[src/rtl/pe_sequencer.sv]
// Sequencer for a dot-product processing element. It clears the PE, loads the A and B
// vectors from the operand stream, runs the MAC, and hands the result to the consumer.
`timescale 1ns/1ps

module pe_sequencer (
    input  logic        CLK,
    input  logic        RSTN,
    input  logic        START,
    input  logic [1:0]  DIM,
    input  logic [31:0] IN_DATA,
    input  logic        IN_VALID,
    output logic        IN_READY,
    output logic [31:0] RES_DATA,
    output logic        RES_VALID,
    input  logic        RES_READY,
    output logic        BUSY,
    output logic [31:0] PE_DATAIN,
    output logic        PE_WRITE_MAT,
    output logic        PE_MAT_MUX,
    output logic        PE_RST_ADD,
    output logic        PE_RST_PC,
    output logic        PE_RST_ACC,
    output logic        PE_MAC_CTRL,
    output logic        PE_OUT_READY,
    output logic [1:0]  PE_DIMEN,
    input  logic        PE_MAC_DONE,
    input  logic [31:0] PE_DATAOUT
);

    typedef enum logic [2:0] {
        IDLE   = 3'd0,
        CLR    = 3'd1,
        LOAD_A = 3'd2,
        ADDR_B = 3'd3,
        LOAD_B = 3'd4,
        MAC    = 3'd5,
        READ   = 3'd6,
        RESP   = 3'd7
    } state_t;

    state_t      state_reg, state_next;
    logic [1:0]  dim_q_reg, dim_q_next;
    logic [4:0]  word_cnt_reg, word_cnt_next;
    logic [4:0]  mac_cnt_reg, mac_cnt_next;
    logic [31:0] res_data_reg, res_data_next;

    logic [4:0]  last_idx;
    logic        in_ready;
    logic        accept;

    // L-1 for L = 2, 4, 8, 16
    assign last_idx = (5'd2 << dim_q_reg) - 5'd1;
    assign in_ready = RSTN && ((state_reg == LOAD_A) || (state_reg == LOAD_B));
    assign accept   = IN_VALID && in_ready;

    assign IN_READY     = in_ready;
    assign PE_WRITE_MAT = accept;
    assign PE_DATAIN    = IN_DATA;
    assign PE_DIMEN     = RSTN ? dim_q_reg : 2'd0;
    assign RES_DATA     = res_data_reg;

    always_ff @(posedge CLK) begin
        if (!RSTN) begin
            state_reg    <= IDLE;
            dim_q_reg    <= 2'd0;
            word_cnt_reg <= 5'd0;
            mac_cnt_reg  <= 5'd0;
            res_data_reg <= 32'd0;
        end else begin
            state_reg    <= state_next;
            dim_q_reg    <= dim_q_next;
            word_cnt_reg <= word_cnt_next;
            mac_cnt_reg  <= mac_cnt_next;
            res_data_reg <= res_data_next;
        end
    end

    always_comb begin
        state_next    = state_reg;
        dim_q_next    = dim_q_reg;
        word_cnt_next = word_cnt_reg;
        mac_cnt_next  = mac_cnt_reg;
        res_data_next = res_data_reg;
        RES_VALID     = 1'b0;
        BUSY          = 1'b0;
        PE_MAT_MUX    = 1'b0;
        PE_RST_ADD    = 1'b0;
        PE_RST_PC     = 1'b0;
        PE_RST_ACC    = 1'b0;
        PE_MAC_CTRL   = 1'b0;
        PE_OUT_READY  = 1'b0;

        case (state_reg)
            IDLE: begin
                if (START) begin
                    dim_q_next = DIM;
                    state_next = CLR;
                end
            end
            CLR: begin
                BUSY          = 1'b1;
                PE_RST_ADD    = 1'b1;
                PE_RST_PC     = 1'b1;
                PE_RST_ACC    = 1'b1;
                word_cnt_next = 5'd0;
                state_next    = LOAD_A;
            end
            LOAD_A: begin
                BUSY       = 1'b1;
                PE_MAT_MUX = 1'b1;
                if (accept) begin
                    if (word_cnt_reg == last_idx) begin
                        word_cnt_next = 5'd0;
                        state_next    = ADDR_B;
                    end else begin
                        word_cnt_next = word_cnt_reg + 5'd1;
                    end
                end
            end
            ADDR_B: begin
                // The PE's address reset beats a write, so B loading starts one cycle later
                BUSY          = 1'b1;
                PE_RST_ADD    = 1'b1;
                word_cnt_next = 5'd0;
                state_next    = LOAD_B;
            end
            LOAD_B: begin
                BUSY = 1'b1;
                if (accept) begin
                    if (word_cnt_reg == last_idx) begin
                        word_cnt_next = 5'd0;
                        mac_cnt_next  = 5'd0;
                        state_next    = MAC;
                    end else begin
                        word_cnt_next = word_cnt_reg + 5'd1;
                    end
                end
            end
            MAC: begin
                // Own cycle count guards against a PE that never raises MAC_DONE
                BUSY         = 1'b1;
                PE_MAC_CTRL  = 1'b1;
                mac_cnt_next = mac_cnt_reg + 5'd1;
                if (PE_MAC_DONE || (mac_cnt_reg == last_idx)) begin
                    state_next = READ;
                end
            end
            READ: begin
                BUSY          = 1'b1;
                PE_OUT_READY  = 1'b1;
                res_data_next = PE_DATAOUT;
                state_next    = RESP;
            end
            RESP: begin
                BUSY      = 1'b1;
                RES_VALID = 1'b1;
                if (RES_READY) begin
                    state_next = IDLE;
                end
            end
            default: begin
                state_next = IDLE;
            end
        endcase

        // Hold the PE in its cleared state for as long as reset is asserted
        if (!RSTN) begin
            RES_VALID    = 1'b0;
            BUSY         = 1'b0;
            PE_MAT_MUX   = 1'b0;
            PE_MAC_CTRL  = 1'b0;
            PE_OUT_READY = 1'b0;
            PE_RST_ADD   = 1'b1;
            PE_RST_PC    = 1'b1;
            PE_RST_ACC   = 1'b1;
        end
    end

endmodule
[config.mk]
export PLATFORM = asap7
export DESIGN_NAME = pe_sequencer
export DESIGN_NICKNAME = d
export VERILOG_FILES = /design/src/rtl/pe_sequencer.sv
export SDC_FILE = /design/constraint.sdc
export NUM_CORES = 1
export LEC_CHECK = 0
export BUFFER_PORTS_ARGS = -buffer_cell BUFx3_ASAP7_75t_R
export CAP_MARGIN = 5
export CORE_MARGIN = 3
export CORE_UTILIZATION = 40
export CORNER = WC
export DETAILED_ROUTE_END_ITERATION = 16
export PLACE_DENSITY = 0.71
export SYNTH_ARGS = -nofsm -noshare
export SYNTH_HDL_FRONTEND = slang
export SYNTH_SLANG_ARGS = --single-unit
[constraint.sdc]
# times in ps, capacitances in fF
create_clock -name CLK -period 840 [get_ports CLK]
set_input_delay 84 -clock CLK [delete_from_list [all_inputs] [get_ports CLK]]
set_output_delay 84 -clock CLK [all_outputs]
set_load 2 [all_outputs]
# [Yosys cells after proc, flatten, opt, wreduce, memory -nomap -nowiden]
# Cells that the tools add are included.
# Widths: inputs -> output; s select.
[op_classes] add_sub_neg=3 n_eq_ne=17 reduce_logical=14 shifts=1 muxes=29
[ops] cell="$pmux 3 s8" count=1
[ops] cell="$mux 3" count=7
[ops] cell="$mux 5" count=4
[ops] cell="$pmux 5 s2" count=2
[ops] cell="$mux 1" count=14
[ops] cell="$eq 3x3->1 const B" count=4
[ops] cell="$add 5x1->5 const B" count=2
[ops] cell="$eq 5x5->1" count=2
[ops] cell="$ne 2x2->1 const B" count=5
[ops] cell="$reduce_and 7->1" count=1
[ops] cell="$reduce_or 7->1" count=1
[ops] cell="$eq 3x2->1 const B" count=2
[ops] cell="$ne 2x1->1 const B" count=3
[ops] cell="$shl 2x2->5 const A" count=1
[ops] cell="$sub 5x1->5 const B" count=1
[ops] cell="$reduce_and 2->1" count=2
[ops] cell="$reduce_bool 2->1" count=2
[ops] cell="$reduce_or 2->1" count=2
[ops] cell="$eq 3x1->1 const B" count=1
[ops] cell="$logic_not 3->1" count=1
[ops] cell="$reduce_and 3->1" count=1
[ops] cell="$logic_and 1x1->1" count=2
[ops] cell="$logic_or 1x1->1" count=2
[ops] cell="$mux 2" count=1
[word_totals] wordCells=69 input_bits=72 output_inout_bits=76 reg_bits=47

# [Longest topological paths before layout]
# Gate-level depths: netlist (run 1).
[depth] depth_word=6 mapped_depth=7 mapped_depth_nobuf=5

# [Worst setup path after synthesis (run 1)]
# Ideal clock, no wire load.
[synth_timing] path_kind="flip-flop to output port" from="reg state_reg[0]" to="out PE_OUT_READY" required_time_ps=756.0 slack_ps=441.3 n_path_buf=2 stages_incl_launch_ff=6 arrival_ps=314.7 path_cell_list="DFFHQNx1 > INVx1 > OR3x1 > BUFx2 > BUFx2 > NOR2x1"
[synth_via] elab_chain_cells=3
[synth_lines] element="start: declaration" line="41" source="state_t state_reg, state_next;"
[synth_lines] element="start signal: assignment" line="70" source="state_reg <= state_next;"
[synth_lines] element="$eq 3x3->1" line="93" source="case (state_reg)"
[synth_lines] element="$mux 1" line="93"
[synth_lines] element="$mux 1" line="167" source="if (!RSTN) begin"
[synth_lines] element="end: declaration" line="24" source="output logic PE_OUT_READY,"
# Every way passes these cells.

# [Final worst setup path (run 1)]
# Same ends and word-level chain as after synthesis.

==> metrics.txt, run 1 <==
# TYPE chip_impl_metric gauge
chip_impl_info{name="outcome",value="complete, no violations"} 1
chip_impl_metric{name="initial_utilization",unit=""} 0.420
chip_impl_metric{name="max-slew-margin-rel",unit=""} 0.318
chip_impl_info{name="synthDominantAreaCellType",value="DFFHQNx1"} 1
chip_impl_metric{name="ys_seq_elements",unit=""} 47
chip_impl_metric{name="maxCapViolCount",unit=""} 0
chip_impl_metric{name="place_congestion",unit=""} 0.490
chip_impl_metric{name="post-layout-total-power",unit="mW"} 0.124
chip_impl_metric{name="worstRegToRegCells",unit=""} 5
chip_impl_info{name="tritoncts",value="done"} 1
chip_impl_metric{name="die_area",unit="um2"} 252
chip_impl_info{name="timing.setup.critical_path_class",value="reg -> out"} 1
chip_impl_metric{name="timing.setup.tns",unit="ps"} 0
chip_impl_metric{name="hold_depth",unit=""} 2
chip_impl_info{name="r2r-start",value="state_reg[0]"} 1
chip_impl_info{name="worst_path_max_delay_cell",value="DFFHQNx1"} 1
chip_impl_metric{name="drtAntennaViolNets",unit=""} 0
chip_impl_info{name="worst_hold_startpoint",value="PE_DATAOUT[22]"} 1
chip_impl_metric{name="syn_to_final_growth",unit="%"} 8.89
chip_impl_metric{name="hold_viol_final",unit=""} 0
chip_impl_metric{name="cts.path.max_buffers",unit=""} 2
chip_impl_metric{name="route.vias.total",unit=""} 2593
chip_impl_metric{name="global_route_wire_length_before_repair",unit="um"} 1290
chip_impl_metric{name="timing.fmax",unit="MHz"} 1560
chip_impl_metric{name="cts_htree_levels",unit=""} 2
chip_impl_metric{name="timing.reg2reg.setup_slack",unit="ps"} 336
chip_impl_metric{name="period_minus_slack",unit="ps"} 641
chip_impl_metric{name="core_region_area",unit="um2"} 92.9
chip_impl_metric{name="die_h",unit="um"} 15.9
chip_impl_metric{name="drtPass1Iterations",unit=""} 3
chip_impl_metric{name="final_nets",unit=""} 411
chip_impl_metric{name="postSynthCellCount",unit=""} 336
chip_impl_metric{name="total_wire_length",unit="um"} 858
chip_impl_metric{name="via_count_of_the_first_global_routing_pass",unit=""} 2372
chip_impl_metric{name="yosys_warnings",unit=""} 1
chip_impl_info{name="worstSetupEndpointType",value="output pin"} 1
chip_impl_metric{name="postCtsSetupBuffers",unit=""} 0
chip_impl_metric{name="clock_latency",unit="ps"} 85
chip_impl_metric{name="grt-ovfl-total",unit=""} 0
chip_impl_metric{name="worstPathMaxFanout",unit=""} 65
chip_impl_info{name="netlist_top_cells_area",value="DFFHQNx1, BUFx2, OA211x2"} 1
chip_impl_metric{name="timing_worst_slew_pin_value",unit="ps"} 218
chip_impl_info{name="tightest_hold_check_type",value="in -> reg"} 1
chip_impl_metric{name="cts_buf_count",unit=""} 5
chip_impl_info{name="worst_setup_path_start_kind",value="flop"} 1
chip_impl_metric{name="cp_slowest_stage_delay",unit="ps"} 154
chip_impl_metric{name="synth.cell_area",unit="um2"} 39.0
chip_impl_metric{name="vias_per_cell",unit=""} 6.32
chip_impl_metric{name="worst_ir_drop_on_vdd",unit="mV"} 0.824
chip_impl_metric{name="drt-wirelength-per-cell",unit="um"} 2.09
chip_impl_metric{name="power_density",unit="nW/um2"} 2910
chip_impl_metric{name="clock_sinks",unit=""} 47
chip_impl_metric{name="cts.hold.buffers_added",unit=""} 0
chip_impl_metric{name="report.final.setup_viol",unit=""} 0
chip_impl_metric{name="drive_above_1_share",unit=""} 0.471
chip_impl_info{name="postSynth.topFlopCell",value="DFFHQNx1"} 1
chip_impl_metric{name="p_leak",unit="nW"} 642
chip_impl_metric{name="n_antenna_cell",unit=""} 0
chip_impl_metric{name="clk_pin_slew",unit="ps"} 69
chip_impl_info{name="most_instantiated_library_cell_after_synthesis",value="BUFx2"} 1
chip_impl_metric{name="avg_cell_area_syn",unit="um2"} 0.116
chip_impl_metric{name="worstPathArrival",unit="ps"} 557
chip_impl_metric{name="postCtsResizedCells",unit=""} 0
chip_impl_metric{name="largest_register_ffs",unit=""} 32
chip_impl_metric{name="finalHoldWorstSlack",unit="ps"} 33.8
chip_impl_info{name="synth_commonest_cells",value="BUFx2, DFFHQNx1, INVx1, OA211x2, NAND2x1"} 1
chip_impl_metric{name="dpl.hpwl",unit="um"} 675
chip_impl_metric{name="synth_nets",unit=""} 408
chip_impl_info{name="rsz_0062_raised_after_global_routing",value="false"} 1
chip_impl_info{name="critical_path.cell_chain",value="INVx1 -> OR3x1 -> BUFx5 -> NOR2x1 -> BUFx3"} 1
chip_impl_metric{name="critical_path_rt",unit="ps"} 756
chip_impl_metric{name="io-pin-count",unit=""} 148
chip_impl_metric{name="row_count",unit=""} 35
chip_impl_metric{name="fin_worst_skew",unit="ps"} 10.7
chip_impl_metric{name="drt_drc_violations_left",unit=""} 0
chip_impl_metric{name="largest_net_degree_at_the_start_of_global_routing",unit=""} 66
chip_impl_metric{name="drv_slew",unit=""} 0
chip_impl_metric{name="port_buffers",unit=""} 83
chip_impl_info{name="critical-path-top-delay-family",value="buffers and inverters"} 1
chip_impl_metric{name="post_synth_num_cell_types",unit=""} 33
chip_impl_metric{name="cp.buffers_inverters",unit=""} 3
chip_impl_info{name="min_delay_worst_endpoint",value="RES_DATA[22]"} 1
chip_impl_metric{name="postSynth.asyncResetShare",unit=""} 0
chip_impl_metric{name="yosys.area.top_type_share",unit=""} 0.351
chip_impl_metric{name="synth-seq-area-share",unit=""} 0.351
chip_impl_info{name="crit-reg2reg-capture",value="RES_DATA[12]"} 1
chip_impl_metric{name="global_route.usage.total",unit=""} 0.0400
chip_impl_metric{name="die_x",unit="um"} 15.9
chip_impl_metric{name="drt_first_iter_violations",unit=""} 82
chip_impl_metric{name="timing.final.crit_share",unit=""} 0.763
chip_impl_info{name="cts_root_buffer",value="BUFx2"} 1
[per-layer routing]
layer  global-route usage  wire length, um  share of wire
M2                 0.0777              295           0.34
M3                 0.0595              305           0.36
M4                 0.0368              155           0.18
M5                 0.0273              101           0.12
M6               0.000965                1         0.0012
M7                      0                0              0
[report_power, final]
part,total [mW],switching [mW],internal [mW]
Sequential,0.0626,0.00556,0.0570
Clock,0.0276,0.0168,0.0108
Combinational,0.0335,0.0144,0.0186
Total,0.124,0.0368,0.0864
[logic make-up (layout without fill, tap and decap cells)]
group	after synthesis	after routing	share of synthesized area
buffers and inverters	134	138	0.223
AND/OR/NAND/NOR	85	85	0.198
AO/OA/AOI/OAI	61	61	0.190
flip-flops	47	47	0.351
XOR/XNOR	9	9	0.0377
[final cells by class]
type                    instances  area, um2
fillers                       470       50.4
clock inverters                 1     0.0729
repair buffers                 84       7.38
well taps                      70       2.04
clock buffers                   7      0.685
flip-flops and latches         47       13.7
multi-input cells             155       16.6
inverters                      46       2.01
[cell usage in the layout, fill, tap and decap left out, types with 2 or more instances in the layout]
master	count
NAND3x1	2
OR4x1	2
BUFx2	5
XNOR2x2	2
DFFHQNx1	47
NOR2x1	6
OAI21x1	2
OR3x1	10
BUFx3	83
INVx1	46
OA21x2	5
AND4x1	4
NAND2x1	36
XOR2x2	5
OA211x2	38
AND2x2	13
AO21x1	7
AND3x1	9
[through the flow]
stage	cell area, um2	cells	worst slack, ps	util
after detailed placement	41.7	402	331	0.449
after floorplan	39.0	336	441	-
after CTS	42.5	410	222	0.458
after global routing	42.5	410	177	0.458
final	42.5	410	199	0.458
after global placement	41.7	402	343	0.449
[worst max path at each step]
stage                            start           end  slack [ps]  cells after the start
after global routing      state_reg[0]  PE_OUT_READY         177                      5
final                     state_reg[0]  PE_OUT_READY         199                      5
after floorplan           state_reg[0]  PE_OUT_READY         441                      5
after detailed placement  state_reg[0]  PE_OUT_READY         331                      5
after CTS                 state_reg[0]  PE_OUT_READY         222                      5
after global placement    state_reg[0]  PE_OUT_READY         343                      5
(Power assumes the default switching activity.)
==> inputs of run 2 (changes only) <==
PLACE_DENSITY = 0.73   (was 0.71)
clock period = 550 ps   (was 840 ps; I/O delays follow)
==> run 2 against run 1 <==
Against the previous run: sequential power increased by 49%; worst setup slack worse by 150 ps; clock power increased by 46%; hold slack worse by 26 ps; first-iteration DRC count shrank 23%; count of clock-buffer cells in the layout unchanged; sequential cell count is the same; cell count is 0.24% higher; via count down 0.19%; critical path depth shrank 1; critical path type unchanged; largest cell class unchanged.
==> metrics.txt, run 2 (same netlist as run 1, synthesis figures left out) <==
# TYPE chip_impl_metric gauge
chip_impl_metric{name="m4RoutedLength",unit="um"} 130
chip_impl_metric{name="drt-wirelength-per-cell",unit="um"} 2.07
chip_impl_metric{name="worst_ir_drop_on_vdd",unit="mV"} 1.22
chip_impl_metric{name="worstRegToRegCells",unit=""} 4
chip_impl_metric{name="clock_latency",unit="ps"} 84
chip_impl_metric{name="largest_register_ffs",unit=""} 32
chip_impl_metric{name="p_leak",unit="nW"} 643
chip_impl_metric{name="n_antenna_cell",unit=""} 0
chip_impl_info{name="final_cell_mix",value="BUFx3, DFFHQNx1, INVx1, OA211x2, NAND2x1"} 1
chip_impl_metric{name="cts_buf_count",unit=""} 5
chip_impl_metric{name="port_buffers",unit=""} 83
chip_impl_metric{name="worstPathArrival",unit="ps"} 446
chip_impl_info{name="worst_setup_path_start_kind",value="flop"} 1
chip_impl_metric{name="cts.hold.buffers_added",unit=""} 0
chip_impl_metric{name="timing.setup.tns",unit="ps"} 0
chip_impl_metric{name="die_h",unit="um"} 15.9
chip_impl_metric{name="grt-ovfl-total",unit=""} 0
chip_impl_metric{name="postCtsResizedCells",unit=""} 0
chip_impl_metric{name="largest_net_degree_at_the_start_of_global_routing",unit=""} 66
chip_impl_metric{name="fin_worst_skew",unit="ps"} 10.5
chip_impl_metric{name="layout_setup_ws",unit="ps"} 49.3
chip_impl_metric{name="syn_to_final_growth",unit="%"} 9.08
chip_impl_info{name="r2r-start",value="state_reg[1]"} 1
chip_impl_info{name="outcome",value="complete, no violations"} 1
chip_impl_metric{name="place_congestion",unit=""} 0.497
chip_impl_metric{name="via_count_of_the_first_global_routing_pass",unit=""} 2423
chip_impl_metric{name="dp_worst_setup_slack",unit="ps"} 138
chip_impl_metric{name="drv_slew",unit=""} 0
chip_impl_metric{name="drt_first_iter_violations",unit=""} 63
chip_impl_info{name="critical_path.cell_chain",value="OR3x1 -> BUFx5 -> NOR2x1 -> BUFx3"} 1
chip_impl_metric{name="clk_pin_slew",unit="ps"} 67
chip_impl_metric{name="timing.fmax",unit="MHz"} 2000
chip_impl_metric{name="timing.reg2reg.setup_slack",unit="ps"} 120
chip_impl_metric{name="cts_htree_levels",unit=""} 2
chip_impl_metric{name="m3RoutedLength",unit="um"} 307
chip_impl_metric{name="route.layer.m2.wl",unit="um"} 312
chip_impl_info{name="layout_commonest_cell",value="BUFx3"} 1
chip_impl_info{name="rsz_0062_raised_after_global_routing",value="false"} 1
chip_impl_metric{name="dpl.hpwl",unit="um"} 684
chip_impl_metric{name="power_density",unit="nW/um2"} 4410
chip_impl_metric{name="timing_worst_slew_pin_value",unit="ps"} 216
chip_impl_metric{name="drt_drc_violations_left",unit=""} 0
chip_impl_metric{name="drtAntennaViolNets",unit=""} 0
chip_impl_metric{name="cp_slowest_stage_delay",unit="ps"} 151
chip_impl_metric{name="period_minus_slack",unit="ps"} 501
chip_impl_metric{name="post-layout-total-power",unit="mW"} 0.188
chip_impl_metric{name="drtPass1Iterations",unit=""} 3
chip_impl_metric{name="initial_utilization",unit=""} 0.420
chip_impl_metric{name="layout.filler_cells",unit=""} 457
chip_impl_metric{name="maxCapViolCount",unit=""} 0
chip_impl_info{name="worstSetupEndpointType",value="output pin"} 1
chip_impl_metric{name="max-slew-margin-rel",unit=""} 0.324
chip_impl_metric{name="report.final.setup_viol",unit=""} 0
chip_impl_metric{name="timing.final.crit_share",unit=""} 0.910
chip_impl_metric{name="cts.path.max_buffers",unit=""} 2
chip_impl_metric{name="die_x",unit="um"} 15.9
chip_impl_metric{name="row_count",unit=""} 35
chip_impl_info{name="tritoncts",value="done"} 1
chip_impl_metric{name="placed_area",unit="um2"} 41.9
chip_impl_metric{name="io-pin-count",unit=""} 148
chip_impl_metric{name="vias_per_cell",unit=""} 6.30
chip_impl_info{name="tightest_hold_check_type",value="in -> reg"} 1
chip_impl_metric{name="route.vias.total",unit=""} 2588
chip_impl_metric{name="worstPathMaxFanout",unit=""} 65
chip_impl_metric{name="hold_depth",unit=""} 2
chip_impl_metric{name="final_core_util",unit=""} 0.458
chip_impl_metric{name="critical_path_rt",unit="ps"} 495
chip_impl_info{name="crit-reg2reg-capture",value="RES_DATA[3]"} 1
chip_impl_metric{name="total_wire_length",unit="um"} 851
chip_impl_metric{name="core_region_area",unit="um2"} 92.9
chip_impl_info{name="worst_path_max_delay_cell",value="DFFHQNx1"} 1
chip_impl_metric{name="global_route_wire_length_before_repair",unit="um"} 1280
chip_impl_metric{name="postCtsSetupBuffers",unit=""} 0
chip_impl_metric{name="clock_sinks",unit=""} 47
chip_impl_info{name="critical-path-top-delay-family",value="flip-flops"} 1
chip_impl_metric{name="cp.buffers_inverters",unit=""} 2
chip_impl_metric{name="drive_above_1_share",unit=""} 0.472
chip_impl_metric{name="die_area",unit="um2"} 252
chip_impl_metric{name="final_nets",unit=""} 413
chip_impl_metric{name="global_route.usage.total",unit=""} 0.0396
chip_impl_info{name="cts_root_buffer",value="BUFx2"} 1
chip_impl_metric{name="hold_viol_final",unit=""} 0
chip_impl_info{name="min_delay_worst_endpoint",value="dim_q_reg[0]"} 1
chip_impl_info{name="timing.setup.critical_path_class",value="reg -> out"} 1
chip_impl_metric{name="post-route-cell-area",unit="um2"} 42.6
chip_impl_info{name="worst_hold_startpoint",value="DIM[0]"} 1
-- run 2: cell count changes in the layout (fill, tap and decap cells not counted), sizes merged --
cell | before | now
BUF | 91 | 93
INV | 47 | 46
-- run 2: worst max-delay path by stage --
stage                      start              to  slack [ps]  cells past startpoint
floorplan           state_reg[0]    RES_DATA[20]         152                      7
global placement    state_reg[1]    PE_OUT_READY         143                      4
detailed placement  state_reg[1]  mac_cnt_reg[2]         138                      5
CTS                 state_reg[1]    PE_OUT_READY          32                      4
global route        state_reg[1]    PE_OUT_READY          20                      4
finish              state_reg[1]    PE_OUT_READY          49                      4
-- run 2: worst reg2reg max path, stage delays in order (launching register included) --
cell	delay [ps]
DFFHQNx1	146
OR3x1	62
BUFx5	70
NAND2x1	82
OA211x2	46
-- run 2: report_power, final --
group          switching [mW]  internal (mW)
sequential            0.00601         0.0869
clock                  0.0245         0.0159
combinational          0.0249         0.0288
total                  0.0554          0.132
-- run 2: area by class of cell --
| type | instances | area, um2 | share of cell area |
|---|---|---|---|
| tap | 70 | 2.04 | 0.0479 |
| multi-input combinational | 155 | 16.6 | 0.390 |
| sequential | 47 | 13.7 | 0.322 |
| inverter | 46 | 2.01 | 0.0473 |
| timing repair buffer | 86 | 7.52 | 0.177 |
| clock buffer | 7 | 0.685 | 0.0161 |
-- run 2: metal layers --
metal | vias up | GRT usage | share of wire
M1 | 1030 | - | -
M2 | 1301 | 0.0775 | 0.37
M3 | 159 | 0.0616 | 0.36
M4 | 86 | 0.0333 | 0.15
M5 | 12 | 0.0258 | 0.12
M6 | 0 | 0.00121 | 0.0012
M7 | - | 0 | 0
-- run 2: metrics by stage --
| stage | hold WS, ps | std cells |
|---|---|---|
| floorplan | 86.4 | 336 |
| global placement | 109 | 404 |
| detailed placement | 109 | 404 |
| CTS | 4.84 | 411 |
| global route | 0.825 | 411 |
| finish | 7.29 | 411 |
==> inputs of run 3 (changes only) <==
ABC_CLOCK_PERIOD_IN_PS = 550   (was unset)
BUFFER_PORTS_ARGS = -buffer_cell BUFx2_ASAP7_75t_R   (was -buffer_cell BUFx3_ASAP7_75t_R)
==> run 3 against run 2 <==
Against the previous run: register-to-register slack better by 8 ps; highest routed layer unchanged; cell count is 5.6% higher; clock skew shrank 1.1 ps; global-route usage about the same; wire length up 2.5%; sequential power about the same; worst setup slack got worse by 14 ps; fmax shrank 2.8%; combinational power fell by 2%; cell area increased by 0.86%.
==> metrics.txt, run 3 (same netlist as run 1, synthesis figures left out) <==
# TYPE chip_impl_metric gauge
chip_impl_metric{name="clk_pin_slew",unit="ps"} 68
chip_impl_metric{name="report.final.setup_viol",unit=""} 0
chip_impl_info{name="rsz_0062_raised_after_global_routing",value="false"} 1
chip_impl_metric{name="timing.final.crit_share",unit=""} 0.936
chip_impl_metric{name="place_congestion",unit=""} 0.496
chip_impl_metric{name="m4RoutedLength",unit="um"} 138
chip_impl_metric{name="cp.buffers_inverters",unit=""} 2
chip_impl_metric{name="drt_first_iter_violations",unit=""} 55
chip_impl_info{name="layout_commonest_cell",value="BUFx2"} 1
chip_impl_info{name="critical_path.cell_chain",value="OR3x1 -> BUFx5 -> NOR2x1 -> BUFx2"} 1
chip_impl_metric{name="die_area",unit="um2"} 252
chip_impl_info{name="outcome",value="complete, no violations"} 1
chip_impl_metric{name="clock_sinks",unit=""} 47
chip_impl_metric{name="final_nets",unit=""} 435
chip_impl_metric{name="clock_latency",unit="ps"} 84
chip_impl_metric{name="maxCapViolCount",unit=""} 0
chip_impl_metric{name="die_h",unit="um"} 15.9
chip_impl_info{name="crit-reg2reg-capture",value="mac_cnt_reg[2]"} 1
chip_impl_metric{name="port_buffers",unit=""} 83
chip_impl_metric{name="timing_worst_slew_pin_value",unit="ps"} 181
chip_impl_metric{name="io-pin-count",unit=""} 148
chip_impl_metric{name="cts.hold.buffers_added",unit=""} 0
chip_impl_metric{name="global_route_wire_length_before_repair",unit="um"} 1270
chip_impl_metric{name="max-slew-margin-rel",unit=""} 0.436
chip_impl_info{name="worst_setup_path_start_kind",value="flop"} 1
chip_impl_metric{name="total_wire_length",unit="um"} 872
chip_impl_info{name="routed.top_layer",value="M6"} 1
chip_impl_info{name="min_delay_worst_endpoint",value="RES_DATA[18]"} 1
chip_impl_metric{name="initial_utilization",unit=""} 0.420
chip_impl_metric{name="drv_slew",unit=""} 0
chip_impl_metric{name="drt-wirelength-per-cell",unit="um"} 2.01
chip_impl_metric{name="drtAntennaViolNets",unit=""} 0
chip_impl_info{name="tritoncts",value="done"} 1
chip_impl_info{name="critical-path-top-delay-family",value="flip-flops"} 1
chip_impl_metric{name="global_route.usage.total",unit=""} 0.0397
chip_impl_metric{name="cts_buf_count",unit=""} 5
chip_impl_metric{name="timing.reg2reg.setup_slack",unit="ps"} 128
chip_impl_info{name="worst_hold_startpoint",value="PE_DATAOUT[18]"} 1
chip_impl_metric{name="route.layer.m2.wl",unit="um"} 320
chip_impl_metric{name="post-layout-total-power",unit="mW"} 0.184
chip_impl_metric{name="worstPathMaxFanout",unit=""} 65
chip_impl_metric{name="power_density",unit="nW/um2"} 4290
chip_impl_info{name="r2r-start",value="state_reg[1]"} 1
chip_impl_info{name="tightest_hold_check_type",value="in -> reg"} 1
chip_impl_metric{name="core_region_area",unit="um2"} 92.9
chip_impl_metric{name="fin_worst_skew",unit="ps"} 9.43
chip_impl_metric{name="drive_above_1_share",unit=""} 0.505
chip_impl_metric{name="cts.path.max_buffers",unit=""} 2
chip_impl_metric{name="hold_depth",unit=""} 2
chip_impl_info{name="cts_root_buffer",value="BUFx2"} 1
chip_impl_metric{name="dpl.hpwl",unit="um"} 686
chip_impl_metric{name="via_count_of_the_first_global_routing_pass",unit=""} 2410
chip_impl_info{name="worst_path_max_delay_cell",value="DFFHQNx1"} 1
chip_impl_metric{name="largest_register_ffs",unit=""} 32
chip_impl_metric{name="worstPathArrival",unit="ps"} 460
chip_impl_metric{name="timing.setup.tns",unit="ps"} 0
chip_impl_metric{name="syn_to_final_growth",unit="%"} 10.0
chip_impl_info{name="worstSetupEndpointType",value="output pin"} 1
chip_impl_metric{name="period_minus_slack",unit="ps"} 515
chip_impl_metric{name="grt-ovfl-total",unit=""} 0
chip_impl_metric{name="timing.fmax",unit="MHz"} 1940
chip_impl_metric{name="critical_path_rt",unit="ps"} 495
chip_impl_metric{name="worstRegToRegCells",unit=""} 5
chip_impl_metric{name="n_antenna_cell",unit=""} 0
chip_impl_metric{name="postCtsResizedCells",unit=""} 0
chip_impl_metric{name="hold_viol_final",unit=""} 0
chip_impl_info{name="final_cell_mix",value="BUFx2, DFFHQNx1, INVx1, OA211x2, NAND2x1"} 1
chip_impl_metric{name="drt_drc_violations_left",unit=""} 0
chip_impl_metric{name="die_x",unit="um"} 15.9
chip_impl_info{name="crit_start",value="state_reg[1]"} 1
chip_impl_metric{name="cts_htree_levels",unit=""} 2
chip_impl_metric{name="worst_ir_drop_on_vdd",unit="mV"} 1.40
chip_impl_info{name="timing.setup.critical_path_class",value="reg -> out"} 1
chip_impl_metric{name="route.vias.total",unit=""} 2649
chip_impl_metric{name="m3RoutedLength",unit="um"} 321
chip_impl_metric{name="largest_net_degree_at_the_start_of_global_routing",unit=""} 66
chip_impl_metric{name="row_count",unit=""} 35
chip_impl_metric{name="postCtsSetupBuffers",unit=""} 0
chip_impl_metric{name="vias_per_cell",unit=""} 6.10
chip_impl_metric{name="cp_slowest_stage_delay",unit="ps"} 151
chip_impl_metric{name="drtPass1Iterations",unit=""} 4
chip_impl_metric{name="p_leak",unit="nW"} 598
==> run 3: where the power goes <==
part           internal (mW)  switching [mW]  total [mW]
sequential            0.0870         0.00602      0.0931
clock                 0.0123          0.0255      0.0378
combinational         0.0273          0.0255      0.0533
total                  0.127          0.0570       0.184
==> run 3: through the flow <==
step	util	instance area (um2)	std cells	hold slack, ps	setup WS [ps]
final	0.462	42.9	434	10.0	35.1
after detailed placement	0.438	40.7	404	110	137
after global placement	0.438	40.7	404	110	141
after floorplan	-	39.0	336	86.4	152
after global routing	0.462	42.9	434	-1.66	8.47
after CTS	0.445	41.3	412	3.01	26.9
==> run 3: worst max-delay path by stage <==
| stage | end | depth (start not counted) |
|---|---|---|
| after global placement | PE_OUT_READY | 4 |
| after detailed placement | PE_OUT_READY | 4 |
| final | PE_OUT_READY | 4 |
| after global routing | PE_OUT_READY | 4 |
| after floorplan | RES_DATA[20] | 7 |
| after CTS | PE_OUT_READY | 4 |
==> run 3: layout make-up <==
type	count	area, um2
clock buffer	7	0.554
fill	489	49.9
inverter	46	2.01
clock inverter	1	0.102
multi-input combinational	155	16.6
sequential	47	13.7
tap	70	2.04
timing repair buffer	108	7.92
==> run 3: layer usage <==
layer | GRT usage | up-vias
M7 | 0 | -
M6 | 0.00121 | 0
M5 | 0.0263 | 10
M4 | 0.0311 | 80
M3 | 0.0593 | 170
M2 | 0.0820 | 1314
M1 | - | 1075
